**src/rtl/secuenciador_prueba_abcd_pkg.sv**
```systemverilog
// Shared definitions for the ABCD self-test sequencer.
//   estado_t      : sequencer FSM states
//   N_VECT        : number of ABCD codes swept (0..15)
//   EXPECTED_DEF  : packed {F1,F2} truth table of circuito_compuertas,
//                   bits [2i+1:2i] hold code i with F1 as the MSB
package secuenciador_pkg;

    typedef enum logic [1:0] {
        IDLE    = 2'd0,
        APLICA  = 2'd1,
        MUESTRA = 2'd2,
        DONE    = 2'd3
    } estado_t;

    localparam int          N_VECT       = 16;
    localparam logic [31:0] EXPECTED_DEF = 32'hEEEE_76EC;

endpackage

```
**src/rtl/secuenciador_prueba_abcd_contador_asentamiento.sv**
```systemverilog
// Settle-time counter for the ABCD sequencer.
// Counts up from 0 while enabled and stops at SETTLE_CYCLES-1, where tc is
// raised; clr returns it to 0.
//   clk    : clock
//   rst_n  : asynchronous active-low reset
//   clr    : synchronous clear (priority over en)
//   en     : count enable
//   tc     : terminal count, high while cnt == SETTLE_CYCLES-1
module contador_asentamiento
    import secuenciador_pkg::*;
#(
    parameter int SETTLE_CYCLES = 2
) (
    input  logic clk,
    input  logic rst_n,
    input  logic clr,
    input  logic en,
    output logic tc
);

    localparam int             W      = (SETTLE_CYCLES > 1) ? $clog2(SETTLE_CYCLES) : 1;
    localparam logic [W-1:0]   TC_VAL = W'(SETTLE_CYCLES - 1);

    logic [W-1:0] cnt;

    always_ff @(posedge clk or negedge rst_n) begin
        if (!rst_n) begin
            cnt <= '0;
        end else if (clr) begin
            cnt <= '0;
        end else if (en && !tc) begin
            cnt <= cnt + 1'b1;
        end
    end

    assign tc = (cnt == TC_VAL);

endmodule

```
**src/rtl/secuenciador_prueba_abcd.sv**
```systemverilog
// Built-in self-test sequencer for circuito_compuertas.
// On start, drives ABCD through codes 0..15, holds each for SETTLE_CYCLES,
// samples {f1,f2}, compares against EXPECTED and accumulates an error count.
//   clk, rst_n     : clock, asynchronous active-low reset
//   start          : sweep request, honoured only in IDLE or DONE
//   abcd           : vector applied to the gate circuit (abcd[3]=A)
//   f1, f2         : gate circuit outputs
//   busy, done     : sweep in progress / sweep finished
//   pass           : done with no mismatches
//   err_count      : mismatches in the current/last sweep (0..16)
//   err_first_idx  : code of the first mismatch
//   sample_valid   : one-cycle pulse after each sample
//   sample_idx, sample_f, sample_err : details of the last sample
//
// state   | meaning
// --------+----------------------------------------------
// IDLE    | waiting for start after reset
// APLICA  | abcd applied, waiting SETTLE_CYCLES to settle
// MUESTRA | sample {f1,f2} and compare on the closing edge
// DONE    | sweep complete, results held until next start
module secuenciador_prueba_abcd
    import secuenciador_pkg::*;
#(
    parameter int          SETTLE_CYCLES = 2,
    parameter logic [31:0] EXPECTED      = EXPECTED_DEF
) (
    input  logic       clk,
    input  logic       rst_n,
    input  logic       start,
    output logic [3:0] abcd,
    input  logic       f1,
    input  logic       f2,
    output logic       busy,
    output logic       done,
    output logic       pass,
    output logic [4:0] err_count,
    output logic [3:0] err_first_idx,
    output logic       sample_valid,
    output logic [3:0] sample_idx,
    output logic [1:0] sample_f,
    output logic       sample_err
);

    localparam logic [3:0] ULTIMO = 4'(N_VECT - 1);

    estado_t    estado, estado_sig;
    logic [3:0] idx;
    logic       tc;
    logic       arranque;
    logic       desajuste;

    // start is ignored while a sweep is running, including the final MUESTRA
    assign arranque  = start && ((estado == IDLE) || (estado == DONE));
    assign desajuste = ({f1, f2} != EXPECTED[{idx, 1'b0} +: 2]);

    contador_asentamiento #(
        .SETTLE_CYCLES (SETTLE_CYCLES)
    ) u_contador (
        .clk   (clk),
        .rst_n (rst_n),
        .clr   (arranque || (estado == MUESTRA)),
        .en    (estado == APLICA),
        .tc    (tc)
    );

    always_ff @(posedge clk or negedge rst_n) begin
        if (!rst_n) begin
            estado <= IDLE;
        end else begin
            estado <= estado_sig;
        end
    end

    always_comb begin
        estado_sig = estado;
        case (estado)
            IDLE, DONE: if (start) estado_sig = APLICA;
            APLICA:     if (tc) estado_sig = MUESTRA;
            MUESTRA:    estado_sig = (idx == ULTIMO) ? DONE : APLICA;
            default:    estado_sig = IDLE;
        endcase
    end

    always_comb begin
        busy = 1'b0;
        done = 1'b0;
        pass = 1'b0;
        case (estado)
            APLICA, MUESTRA: busy = 1'b1;
            DONE: begin
                done = 1'b1;
                pass = (err_count == 5'd0);
            end
            default: ;
        endcase
    end

    always_ff @(posedge clk or negedge rst_n) begin
        if (!rst_n) begin
            idx           <= '0;
            err_count     <= '0;
            err_first_idx <= '0;
            sample_valid  <= 1'b0;
            sample_idx    <= '0;
            sample_f      <= '0;
            sample_err    <= 1'b0;
        end else begin
            sample_valid <= 1'b0;
            if (arranque) begin
                idx           <= '0;
                err_count     <= '0;
                err_first_idx <= '0;
            end else if (estado == MUESTRA) begin
                sample_valid <= 1'b1;
                sample_idx   <= idx;
                sample_f     <= {f1, f2};
                sample_err   <= desajuste;
                if (desajuste) begin
                    err_count <= err_count + 5'd1;
                    if (err_count == 5'd0) begin
                        err_first_idx <= idx;
                    end
                end
                // idx stops at the last code so abcd keeps showing 15 in DONE
                if (idx != ULTIMO) begin
                    idx <= idx + 4'd1;
                end
            end
        end
    end

    assign abcd = idx;

endmodule

```
**config.mk**
```make
export PLATFORM = ihp-sg13g2
export DESIGN_NAME = secuenciador_prueba_abcd
export DESIGN_NICKNAME = d
export VERILOG_FILES = /design/src/rtl/secuenciador_prueba_abcd_pkg.sv /design/src/rtl/secuenciador_prueba_abcd_contador_asentamiento.sv /design/src/rtl/secuenciador_prueba_abcd.sv
export SDC_FILE = /design/constraint.sdc
export NUM_CORES = 1
export LEC_CHECK = 0
export BUFFER_PORTS_ARGS = -buffer_cell sg13g2_buf_2
export CAP_MARGIN = 20
export CORE_MARGIN = 20
export CORE_UTILIZATION = 54
export CTS_CLUSTER_DIAMETER = 100
export DETAILED_ROUTE_END_ITERATION = 6
export PLACE_DENSITY_LB_ADDON = 0.2
export SLEW_MARGIN = 5
export SYNTH_ARGS = -nofsm -noshare
export SYNTH_HDL_FRONTEND = slang
export SYNTH_HIERARCHICAL = 1
export SYNTH_SLANG_ARGS = --single-unit
export TNS_END_PERCENT = 1
```
**constraint.sdc**
```tcl
create_clock -name clk -period 1.52 [get_ports clk]
set_input_delay 0.304 -clock clk [delete_from_list [all_inputs] [get_ports clk]]
set_output_delay 0.304 -clock clk [all_outputs]
set_load 0.02 [all_outputs]
```
# Word-level counts from Yosys, hierarchy flattened
# Index checks and enable logic that the tools add are counted.
# Widths: inputs -> output; s select.
[classes]
n_addsub = 3
multipliers = 0
div_mod_pow = 0
magnitude_cmp = 0
eq_ne = 8
shift = 1
muxes = 21
bitwise = 1
reduce_logical = 19
[ops]
columns = ["op", "n"]
rows = [
  ["$shiftx 32x6->2 const A", 1],
  ["$mux 4", 7],
  ["$mux 5", 3],
  ["$reduce_bool 2->1", 5],
  ["$reduce_and 2->1", 4],
  ["$mux 1", 7],
  ["$mux 2", 3],
  ["$pmux 2 s3", 1],
  ["$add 5x1->5 const B", 1],
  ["$logic_not 5->1", 1],
  ["$add 4x1->4 const B", 1],
  ["$eq 2x2->1 const B", 2],
  ["$eq 4x4->1 const B", 1],
  ["$ne 2x2->1 const B", 2],
  ["$ne 4x4->1 const B", 1],
  ["$reduce_or 2->1", 2],
  ["$reduce_and 3->1", 1],
  ["$eq 2x1->1 const B", 1],
  ["$logic_and 1x1->1", 2],
  ["$logic_not 2->1", 1],
  ["$logic_or 1x1->1", 2],
  ["$ne 2x2->1", 1],
  ["$add 1x1->1 const B", 1],
  ["$logic_not 1->1", 1],
  ["$not 1->1", 1],
]
[totals]
regBits = 24
latchBits = 0
ramBits = 0
mem_bits_ro = 0
inputBits = 5
out_inout_bits = 24
wordCells = 62
n_memories = 0

# Depth between registers and ports, before layout
# Gate-level depths: netlist (run 1).
[logic_depth]
depth_word = 5
ltp_mapped = 7
ltp_nobuf = 6

# By module
# Netlist (run 1), hierarchy kept.
[by_module_without_submodules]
columns = ["mod", "instances", "cells_per_inst", "area_per_inst_um2", "seq_area_each_um2"]
rows = [
  ["secuenciador_prueba_abcd", 1, 122, 2206.3, 1126.7],
  ["contador_asentamiento", 1, 3, 70.8, 49.0],
]

# Worst setup path before layout (run 1)
# Ideal clock, no wire load.
[synth_path]
kind = "register to register"
startpoint = "reg idx[2] (netlist: abcd[2])"
endpoint = "reg err_first_idx[0]"
setup_ns = 0.118
arrival_ns = 1.137
required_time_ns = 1.402
path_slack_ns = 0.265
path_stages_with_launch = 8
n_path_buf = 2
period_less_slack_ns = 1.255
cell_sequence = "dfrbpq_1 -> buf_16 -> inv_2 -> a21o_1 -> a221oi_1 -> buf_4 -> nand3b_1 -> mux2_1"
[synth_between]
elab_chain_len = 4
[synth_lines]
columns = ["element", "line", "text"]
rows = [
  ["start: declaration", "secuenciador_prueba_abcd.sv:47", "logic [3:0] idx;"],
  ["start signal: assignment", "secuenciador_prueba_abcd.sv:126", "idx <= idx + 4'd1;"],
  ["$shiftx 32x6->2", "secuenciador_prueba_abcd.sv:54", "assign desajuste = ({f1, f2} != EXPECTED[{idx, 1'b0} +: 2]);"],
  ["$ne 2x2->1", "secuenciador_prueba_abcd.sv:54", ""],
  ["$reduce_bool 2->1 (no line)", "-", ""],
  ["$reduce_and 3->1 (no line)", "-", ""],
  ["end signal: assignment", "secuenciador_prueba_abcd.sv:121", "err_first_idx <= idx;"],
  ["end: declaration", "secuenciador_prueba_abcd.sv:37", "output logic [3:0] err_first_idx,"],
]
# No other way between the ends.
# A chain may end at the register's enable or synchronous reset.

# Worst setup path after layout (run 1)
[layout_path]
startpoint = "reg idx[0] (netlist: abcd[0])"
endpoint = "reg err_first_idx[0]"
[layout_between]
elab_chain_len = 4
elab_cells_between_ends = 8
cone_classes = "1 x eq/ne; 1 x shift; 4 x mux; 2 x reduce/logical"
[layout_lines]
columns = ["element", "line"]
rows = [
  ["$shiftx 32x6->2 / $mux 4 (equally long branches)", "secuenciador_prueba_abcd.sv:54, secuenciador_prueba_abcd.sv:120"],
  ["$ne 2x2->1 / $mux 4 (equally long branches)", "secuenciador_prueba_abcd.sv:54, secuenciador_prueba_abcd.sv:118"],
  ["$reduce_bool 2->1 (no line) / $mux 4 (equally long branches)", "-"],
  ["$reduce_and 3->1 (no line) / $mux 4 (equally long branches)", "-"],
]
# Several ways; a longest one is shown, not always the timed one. The select of a mux whose other input is x is not followed.

==> results.ini, run 1 <==
[run_status]
result_of_the_run=finished, final reports clean

[placed_design]
place_ws_ns=0.175
gp_congestion=0.504
dp.final_hpwl_um=3280
numPortBuffers=28

[drt]
detail_route.vias_per_cell=5.94
total_number_of_vias=969
drcViolationCount=0
routed_wl_um=4040
ant_nets=0
wire_per_inst_um=24.8
first_pass_detailed_route_iteration_total=4
initialDrtViolationCount=31

[power_and_ir_drop]
leak_nw=97.0
overall_power_of_the_completed_layout_mw=1.36
power.density_nw_per_um2=536
vdd.ir_drop.worst_mv=5.41

[sta]
slew_violations=0
whs_ns=0.306
timing.final.hold_violations=0
slew_at_the_pin_closest_to_its_max_slew_limit_ns=0.272
timing.final.crit_period_ns=1.23
setup_violations=0
pins_over_their_fanout_limit=0
fin_worst_skew_ns=0.00514
setup_ws_ns=0.290
fmax_mhz=813
post_route_clock_period_utilization_pct=80.9
total_negative_slack_ns=0
timing.max_slew.rel_slack_pct=89.2
rsz0062_at_grt=no

[setup_path]
startpoint=abcd[0]$_DFFE_PN0P_
regToRegStartpoint=abcd[0]$_DFFE_PN0P_
setup.worst_path.class=reg2reg
crit_path_top_delay_cell=sg13g2_dfrbpq_1
worst-endpoint-arrival_ns=1.31
cp_data_required_time_ns=1.60
timing.critical_path.to_type=register
worst_path_largest_cell_delay_ns=0.27
worstPathCellList=or4_1 -> a21oi_1 -> nor2_2 -> nand3b_1 -> mux2_1
start_kind=register
critical_path_peak_fanout=8

[floorplanning]
dieHeight_um=105
die_area_um2=11000
pin_count=29
std_cell_rows=16
tapCellCount=0
die_x_um=105
placeableCoreArea_um2=3890
starting_density_of_the_core_pct=58.5

[layout]
final_core_util_pct=65.0
n_antenna_cell=0
area_delta_synth_final_pct=11.0
most-common-layout-cells=sg13g2_buf_2, sg13g2_dfrbpq_1, sg13g2_nand2_1
mostFrequentLayoutCell=sg13g2_buf_2
final_nets=170
drive_above_1_share_pct=25.2

[worst_hold_path]
worstHoldStart=sample_idx[2]$_DFFE_PN0P_
min-delay-path-class=reg2reg

[synth]
post_synth_num_cell_types=31
portion_of_the_post_synthesis_area_used_by_sequential_elements_pct=51.6
syn_area_per_cell_um2=18.2
synthesis.instances=125
postSynthRegisterBits=24
synth_top_flop_cell=sg13g2_dfrbpq_1
syn-cell-area_um2=2280
syn_nets=130
ys.warnings.count=4

[clocking]
cts-htree-levels=2
clock-root-buffer=sg13g2_buf_2
worst_skew_pair.late_latency_ns=0.20
ctsHoldBuffers=0
worst_setup_hold_path_clk_slew_ns=0.07
tritoncts.num_buffers=5
tritoncts=done
cts_sinks=24
cts.repair_timing.setup_buffer_count=0
cts.path.max_buffers=2
postCtsResizedCells=0

[global_routing]
antenna_found_initial=0
grt_overflow_total=0
grt_first_pass_wirelength_um=6390
grt_start_max_net_pins=9
grt_usage_pct=5.43
number_of_global_route_vias_before_repair=983

[job]
cap_viol_max_count=0

-- path summary, 6_finish.rpt --
check,endpoint,slack [ns],depth (start not counted)
worst min register to register,sample_idx[2]$_DFFE_PN0P_,0.31,2
worst min-delay path,sample_idx[2]$_DFFE_PN0P_,0.31,2
max in group asynchronous,err_first_idx[1]$_DFFE_PN0P_,0.88,2
worst max register to register,err_first_idx[0]$_DFFE_PN0P_,0.29,5
worst max-delay path,err_first_idx[0]$_DFFE_PN0P_,0.29,5
min in group asynchronous,sample_err$_DFFE_PN0P_,0.34,1
-- sequential cells by signal, indices dropped and copies added, names as in the netlist --
register / count
err_count: 5
abcd: 4
estado: 2
sample_idx: 4
sample_valid: 1
sample_f: 2
err_first_idx: 4
u_contador/tc: 1
sample_err: 1
-- cell usage after synthesis, drive strengths merged, types with 2 or more instances --
| master | number | share of area, % |
|---|---|---|
| nand3b | 2 | 1.1 |
| nand3 | 5 | 2.0 |
| nor2 | 5 | 2.1 |
| or2 | 2 | 0.88 |
| a21oi | 4 | 1.6 |
| a21o | 5 | 2.8 |
| nor3 | 2 | 0.80 |
| inv | 7 | 1.8 |
| and2 | 9 | 3.6 |
| nor2b | 4 | 1.6 |
| nand2b | 6 | 2.6 |
| nand2 | 16 | 5.1 |
| dfrbpq | 24 | 52 |
| mux2 | 11 | 8.9 |
| buf | 7 | 6.0 |
| nor4 | 2 | 0.96 |
| o21ai | 8 | 3.2 |
-- worst max-delay path, delay by kind of cell (launching register included) --
kind | cells | cell delay, ns
simple gates | 3 | 0.51
mux | 1 | 0.19
flops | 1 | 0.27
compound gates | 1 | 0.14
-- routing by layer --
layer / track usage [%] / wire [µm]
Metal5: 0 / 0
Metal2: 14.9 / 2320
Metal3: 7.84 / 1640
Metal4: 0 / 77
-- cells by family (layout without fill, tap and decap cells) --
logic type,Yosys count,count (layout),synth area share [%]
and+or+nand+nor,57,57,23.0
buffers and inverters,14,52,7.73
muxes,11,11,8.92
DFF,24,24,51.6
AOI/OAI and AO/OA,19,19,8.68
-- through the flow --
stage          cells  instance area (µm²)
2_1_floorplan    125                 2280
3_3_place_gp     158                 2480
3_5_place_dp     158                 2480
4_1_cts          163                 2530
5_1_grt          163                 2530
6_report         163                 2530
-- where the power goes --
part,internal [mW],switching [mW]
Combinational,0.105,0.124
Clock,0.0659,0.122
Sequential,0.900,0.0377
Total,1.07,0.284
-- layout make-up --
cell class	instances	area, µm²
Clock buffer	5	45.4
Fill cell	205	1360
Inverter	7	39.9
Multi-Input combinational cell	87	925
Sequential cell	24	1180
Timing Repair Buffer	40	341
No activity file was read; power rests on OpenSTA's default activity.
==> run 2, diff against run 1 <==
Clock period 1.52 ns to 1.28 ns, I/O delays scaled along.
==> run 2 against run 1 <==
  * Register-to-register slack worse by 0.22 ns
  * Combinational power up 22%
  * Cell count up 1.8%
  * Sequential share of layout area down 0.49 points
  * Critical path type unchanged
  * Power is 19% higher
  * Largest power group unchanged
  * First-iteration DRC count grew 120%
==> results.ini, run 2 (same netlist as run 1, synthesis figures left out) <==
[layout]
largest_reg_flops=5  ; unchanged
largest-register=err_count  ; unchanged
mostFrequentLayoutCell=sg13g2_buf_2  ; unchanged
n_antenna_cell=0  ; unchanged
area_delta_synth_final_pct=12.4  ; was 11.0%
drive_above_1_share_pct=27.7  ; was 25.2%
final_nets=173  ; was 170
most-common-layout-cells=sg13g2_buf_2, sg13g2_dfrbpq_1, sg13g2_nand2_1  ; unchanged
stdcell_count=166  ; was 163

[clocking]
cts.repair_timing.setup_buffer_count=0  ; unchanged
worst_setup_hold_path_clk_slew_ns=0.07  ; about the same
clock-root-buffer=sg13g2_buf_2  ; unchanged
cts.path.max_buffers=2  ; unchanged
cts-htree-levels=2  ; unchanged
tritoncts.num_buffers=5  ; unchanged
worst_skew_pair.late_latency_ns=0.21  ; was 0.20 ns
cts_sinks=24  ; unchanged
ctsHoldBuffers=0  ; unchanged
tritoncts=done  ; unchanged

[floorplanning]
pin_count=29  ; unchanged
die_x_um=105  ; unchanged
tapCellCount=0  ; unchanged
dieHeight_um=105  ; unchanged
starting_density_of_the_core_pct=58.5  ; unchanged
placeableCoreArea_um2=3890  ; unchanged
std_cell_rows=16  ; unchanged
die_area_um2=11000  ; unchanged

[drt]
drcViolationCount=0  ; unchanged
detail_route.vias_per_cell=6.02  ; was 5.94
routed_wl_um=4110  ; was 4040 µm
wire_per_inst_um=24.7  ; was 24.8 µm
first_pass_detailed_route_iteration_total=4  ; unchanged
total_number_of_vias=1000  ; was 969
initialDrtViolationCount=67  ; was 31
ant_nets=0  ; unchanged

[setup_path]
setup.worst_path.class=reg2reg  ; unchanged
timing.critical_path.to_type=register  ; unchanged
setup.worst_path.end=err_count[2]$_DFFE_PN0P_  ; was err_first_idx[0]$_DFFE_PN0P_
regToRegStartpoint=abcd[3]$_DFFE_PN0P_  ; was abcd[0]$_DFFE_PN0P_
startpoint=abcd[3]$_DFFE_PN0P_  ; was abcd[0]$_DFFE_PN0P_
timing.rr.end=err_count[2]$_DFFE_PN0P_  ; was err_first_idx[0]$_DFFE_PN0P_
start_kind=register  ; unchanged
reg_to_reg_setup_timing_slack_ns=0.07  ; was 0.29 ns
critical_path_peak_fanout=6  ; was 8
worst-endpoint-arrival_ns=1.30  ; was 1.31 ns
ff2ff_path_depth=7  ; was 5
cp_data_required_time_ns=1.37  ; was 1.60 ns

[global_routing]
number_of_global_route_vias_before_repair=1005  ; was 983
grt_overflow_total=0  ; unchanged
grt_first_pass_wirelength_um=6470  ; was 6390 µm
antenna_found_initial=0  ; unchanged
grt_usage_pct=5.54  ; was 5.43%
grt_start_max_net_pins=9  ; unchanged

[sta]
post_route_clock_period_utilization_pct=94.9  ; was 80.9%
whs_ns=0.259  ; was 0.306 ns
fin_worst_skew_ns=0.00886  ; was 0.00514 ns
fmax_mhz=824  ; was 813 MHz
rsz0062_at_grt=no  ; unchanged
slew_at_the_pin_closest_to_its_max_slew_limit_ns=0.233  ; was 0.272 ns
timing.final.crit_period_ns=1.21  ; was 1.23 ns
timing.final.hold_violations=0  ; unchanged
setup_violations=0  ; unchanged
pins_over_their_fanout_limit=0  ; unchanged
timing.max_slew.rel_slack_pct=90.7  ; was 89.2%
slew_violations=0  ; unchanged

[worst_hold_path]
min-delay-path-class=in2reg  ; was reg2reg

[placed_design]
placed_insts=161  ; was 158
dp.final_hpwl_um=3270  ; was 3280 µm
gp_congestion=0.498  ; was 0.504
numPortBuffers=28  ; unchanged

[power_and_ir_drop]
power.density_nw_per_um2=632  ; was 536 nW/µm²
overall_power_of_the_completed_layout_mw=1.62  ; was 1.36 mW
vdd.ir_drop.worst_mv=3.26  ; was 5.41 mV
leak_nw=97.7  ; was 97.0 nW

[run_status]
result_of_the_run=finished, final reports clean  ; unchanged

[job]
cap_viol_max_count=0  ; unchanged

==> run 2: report_power, final <==
group	total, mW	internal, mW	switching [mW]
combinational	0.279	0.128	0.151
clock	0.224	0.0781	0.145
sequential	1.11	1.07	0.0430
total	1.62	1.28	0.339
==> run 2: routing by layer <==
layer	GRT usage, %	wire length, µm	vias up
Metal4	0	61	0
Metal5	0	0	-
Metal3	8.17	1740	15
Metal2	14.9	2310	463
Metal1	-	-	522
==> run 2: cell type report <==
| cell class | instances | area, µm² |
|---|---|---|
| fill | 197 | 1330 |
| sequential | 24 | 1180 |
| multi-input combinational | 87 | 927 |
| timing repair buffer | 43 | 368 |
| clock buffer | 5 | 45.4 |
| inverter | 7 | 39.9 |
==> run 2: how the worst min path moves through the flow <==
stage                                endpoint  cells past startpoint                 startpoint  slack, ns
detailed placement  sample_idx[2]$_DFFE_PN0P_                      2  sample_idx[2]$_DFFE_PN0P_       0.28
global placement    sample_idx[2]$_DFFE_PN0P_                      2  sample_idx[2]$_DFFE_PN0P_       0.27
global route          sample_f[1]$_DFFE_PN0P_                      2                         f1       0.25
CTS                   sample_f[1]$_DFFE_PN0P_                      2                         f1       0.26
finish                sample_f[1]$_DFFE_PN0P_                      2                         f1       0.26
floorplan           u_contador/tc$_DFFE_PN0P_                      2  u_contador/tc$_DFFE_PN0P_       0.28
==> run 2: per-stage QoR <==
stage / TNS (ns) / area (µm²) / utilization [%] / setup slack [ns]
2_1_floorplan: 0 / 2280 / - / 0.0254
3_3_place_gp: 0 / 2500 / 64.4 / 0.0708
3_5_place_dp: -0.0115 / 2500 / 64.4 / -0.00647
4_1_cts: 0 / 2550 / 65.5 / 0.0729
5_1_grt: 0 / 2560 / 65.8 / 0.00371
6_report: 0 / 2560 / 65.8 / 0.0659
==> run 2: what timing repair did <==
action	CTS	global route
hold endpoints to repair	0	0
setup endpoints to repair	0	6
resized for setup	0	5
==> run 2: worst max-delay path: stages, from the launching register on <==
cell and delay (ns):
sg13g2_dfrbpq_1 0.24, sg13g2_nand3b_1 0.10, sg13g2_a21oi_1 0.07, sg13g2_a221oi_1 0.24, sg13g2_buf_2 0.15, sg13g2_buf_1 0.12
sg13g2_a21o_1 0.13, sg13g2_o21ai_1 0.04
==> run 3, diff against run 2 <==
Settings changed: CORE_MARGIN 20 to 35, SYNTH_HIERARCHICAL 1 to default.
==> run 3 against run 2 <==
  * Global-route usage shrank 2.1 points
  * Sequential power grew 28%
  * Largest power group unchanged
  * Largest cell class unchanged
  * Wire length grew 12%
  * Non-clock buffer count is the same
  * Via count grew 5.4%
  * Worst hold slack gained 0.018 ns
  * First-iteration DRC count shrank 31%
  * Register-to-register slack gained 0.07 ns
==> results.ini, run 3 <==
[run_status]
result_of_the_run=finished, final reports clean  ; unchanged

[job]
cap_viol_max_count=0  ; unchanged

[setup_path]
critical_path_peak_fanout=6  ; unchanged
start_kind=register  ; unchanged
crit_path_top_delay_cell=sg13g2_dfrbpq_1  ; unchanged
timing.critical_path.to_type=primary output  ; was register
worstPathCellList=nor4_2 -> nand2b_1 -> nor2_1 -> buf_2  ; was nand3b_1 -> a21oi_1 -> a221oi_1 -> buf_2 -> buf_1 -> a21o_1 -> o21ai_1
worst_path_largest_cell_delay_ns=0.25  ; was 0.24 ns
cpLargestDelayFamily=simple AND/OR/NAND/NOR gates  ; was compound AO/OA/AOI/OAI gates
cp_data_required_time_ns=1.02  ; was 1.37 ns
reg_to_reg_setup_timing_slack_ns=0.14  ; was 0.07 ns
setup.worst_path.class=reg2out  ; was reg2reg
worst-path-buf-inv=1  ; was 2
worst-endpoint-arrival_ns=0.92  ; was 1.30 ns

[sta]
setup_violations=0  ; unchanged
pins_over_their_fanout_limit=0  ; unchanged
fin_worst_skew_ns=0.00905  ; was 0.00886 ns
total_negative_slack_ns=0  ; unchanged
fmax_mhz=850  ; was 824 MHz
timing.final.crit_period_ns=1.18  ; was 1.21 ns
setup_ws_ns=0.103  ; was 0.0659 ns
whs_ns=0.278  ; was 0.259 ns
timing.final.hold_violations=0  ; unchanged
rsz0062_at_grt=no  ; unchanged
post_route_clock_period_utilization_pct=92.0  ; was 94.9%
slew_violations=0  ; unchanged
slew_at_the_pin_closest_to_its_max_slew_limit_ns=0.244  ; was 0.233 ns
timing.max_slew.rel_slack_pct=90.3  ; was 90.7%

[layout]
most-common-layout-cells=sg13g2_buf_2, sg13g2_dfrbpq_1, sg13g2_nand2_1  ; unchanged
stdcell_count=171  ; was 166
final_core_util_pct=66.9  ; was 65.8%
drive_above_1_share_pct=22.8  ; was 27.7%
largest_reg_flops=5  ; unchanged
largest-register=err_count  ; unchanged
n_antenna_cell=0  ; unchanged
area_delta_synth_final_pct=16.7  ; was 12.4%
final_nets=178  ; was 173
mostFrequentLayoutCell=sg13g2_buf_2  ; unchanged

[floorplanning]
die_area_um2=18000  ; was 11000 µm²
std_cell_rows=16  ; unchanged
pin_count=29  ; unchanged
starting_density_of_the_core_pct=57.3  ; was 58.5%
tapCellCount=0  ; unchanged
placeableCoreArea_um2=3860  ; was 3890 µm²
dieHeight_um=134  ; was 105 µm
die_x_um=134  ; was 105 µm

[power_and_ir_drop]
vdd.ir_drop.worst_mv=7.37  ; was 3.26 mV
power.density_nw_per_um2=964  ; was 632 nW/µm²
leak_nw=93.9  ; was 97.7 nW

[drt]
detail_route.vias_per_cell=6.16  ; was 6.02
ant_nets=0  ; unchanged
first_pass_detailed_route_iteration_total=4  ; unchanged
routed_wl_um=4620  ; was 4110 µm
initialDrtViolationCount=46  ; was 67
total_number_of_vias=1054  ; was 1000
drcViolationCount=0  ; unchanged
wire_per_inst_um=27.0  ; was 24.7 µm

[synth]
synth_top_flop_cell=sg13g2_dfrbpq_1  ; unchanged
synth.top_cells.by_count=sg13g2_dfrbpq_1, sg13g2_nand2_1, sg13g2_o21ai_1, sg13g2_inv_1, sg13g2_mux2_1  ; was sg13g2_dfrbpq_1, sg13g2_nand2_1, sg13g2_and2_1, sg13g2_mux2_1, sg13g2_o21ai_1
yosys-top-cells-area=sg13g2_dfrbpq_1, sg13g2_mux2_1, sg13g2_nand2_1  ; unchanged
synthDominantCellAreaShare_pct=53.1  ; was 51.6%
post_synth_num_cell_types=29  ; was 31
syn_nets=134  ; was 130
most_frequent_cell_after_synthesis=sg13g2_dfrbpq_1  ; unchanged
portion_of_the_post_synthesis_area_used_by_sequential_elements_pct=53.1  ; was 51.6%
synthesis.instances=129  ; was 125
postSynthRegisterBits=24  ; unchanged
ys.warnings.count=1  ; was 4
syn-cell-area_um2=2210  ; was 2280 µm²
syn_area_per_cell_um2=17.2  ; was 18.2 µm²
yosysTopAreaCell=sg13g2_dfrbpq_1  ; unchanged

[placed_design]
numPortBuffers=28  ; unchanged
dp.final_hpwl_um=3770  ; was 3270 µm
place_ws_ns=0.0342  ; was -0.00647 ns
gp_congestion=0.521  ; was 0.498
placed_insts=166  ; was 161

[global_routing]
globalRoute.busiestLayer=Metal2  ; unchanged
number_of_global_route_vias_before_repair=1037  ; was 1005
antenna_found_initial=0  ; unchanged
gr_layer_usage_metal4_pct=0  ; unchanged
grt_start_max_net_pins=9  ; unchanged
grt_overflow_total=0  ; unchanged
grt_first_pass_wirelength_um=6800  ; was 6470 µm
globalRoutemetal3Util_pct=5.70  ; was 8.17%
groute.layer.metal2.usage_pct=8.35  ; was 14.9%
grt_usage_pct=3.45  ; was 5.54%

[clocking]
ctsHoldBuffers=0  ; unchanged
clock-root-buffer=sg13g2_buf_2  ; unchanged
cts-htree-levels=2  ; unchanged
cts.path.max_buffers=2  ; unchanged
worst_setup_hold_path_clk_slew_ns=0.07  ; about the same
worst_skew_pair.late_latency_ns=0.20  ; was 0.21 ns
cts_sinks=24  ; unchanged
tritoncts.num_buffers=5  ; unchanged
tritoncts=done  ; unchanged

[worst_hold_path]
min-delay-path-class=in2async  ; was in2reg

-- run 3: power breakdown --
group / internal, mW / switching, mW / total, mW
clock network: 0.0783 / 0.147 / 0.225
logic: 0.360 / 0.483 / 0.843
registers: 1.30 / 0.123 / 1.42
-- run 3: what timing repair did --
action | in CTS | in global routing
endpoints found under the setup margin | 0 | 6
setup buffers | 0 | 0
resized for setup | 0 | 3
-- run 3: metrics by stage --
step           instance area, µm²  total power, mW
6_report                     2580             2.49
5_1_grt                      2580             2.62
4_1_cts                      2570             2.51
3_5_place_dp                 2520             2.29
3_3_place_gp                 2520             2.27
2_1_floorplan                2210             1.97
-- run 3: logic make-up (layout without fill, tap and decap cells) --
logic type / Yosys count / count (layout) / synth area share (%)
muxes: 8 / 8 / 6.56
buffers and inverters: 14 / 56 / 5.16
AOI/OAI and AO/OA: 25 / 25 / 11.9
DFF: 24 / 24 / 53.1
and+or+nand+nor: 57 / 57 / 22.6
xor gates and xnor gates: 1 / 1 / 0.656
-- run 3: worst paths after layout --
path                                          start                            to  cells past startpoint
setup / recovery           err_count[2]$_DFFE_PN0P_                          pass                      4
hold / removal                                rst_n      err_count[4]$_DFFE_PN0P_                      1
setup reg to reg                abcd[1]$_DFFE_PN0P_  err_first_idx[0]$_DFFE_PN0P_                      7
hold reg to reg             sample_f[1]$_DFFE_PN0P_       sample_f[1]$_DFFE_PN0P_                      2
max in group asynchronous                     rst_n           abcd[3]$_DFFE_PN0P_                      2
min in group clk                              start           abcd[2]$_DFFE_PN0P_                      2
-- run 3: layout make-up --
cell class,instances,area [µm²]
timing repair buffer,43,379
sequential,24,1180
clock buffer,5,45.4
inverter,8,43.5
fill,191,1280
multi-input combinational,91,938
-- run 3: metal layers --
layer / wire [µm] / vias up
Metal5: 0 / -
Metal1: - / 547
Metal2: 2450 / 487
Metal3: 2090 / 20
Metal4: 82 / 0
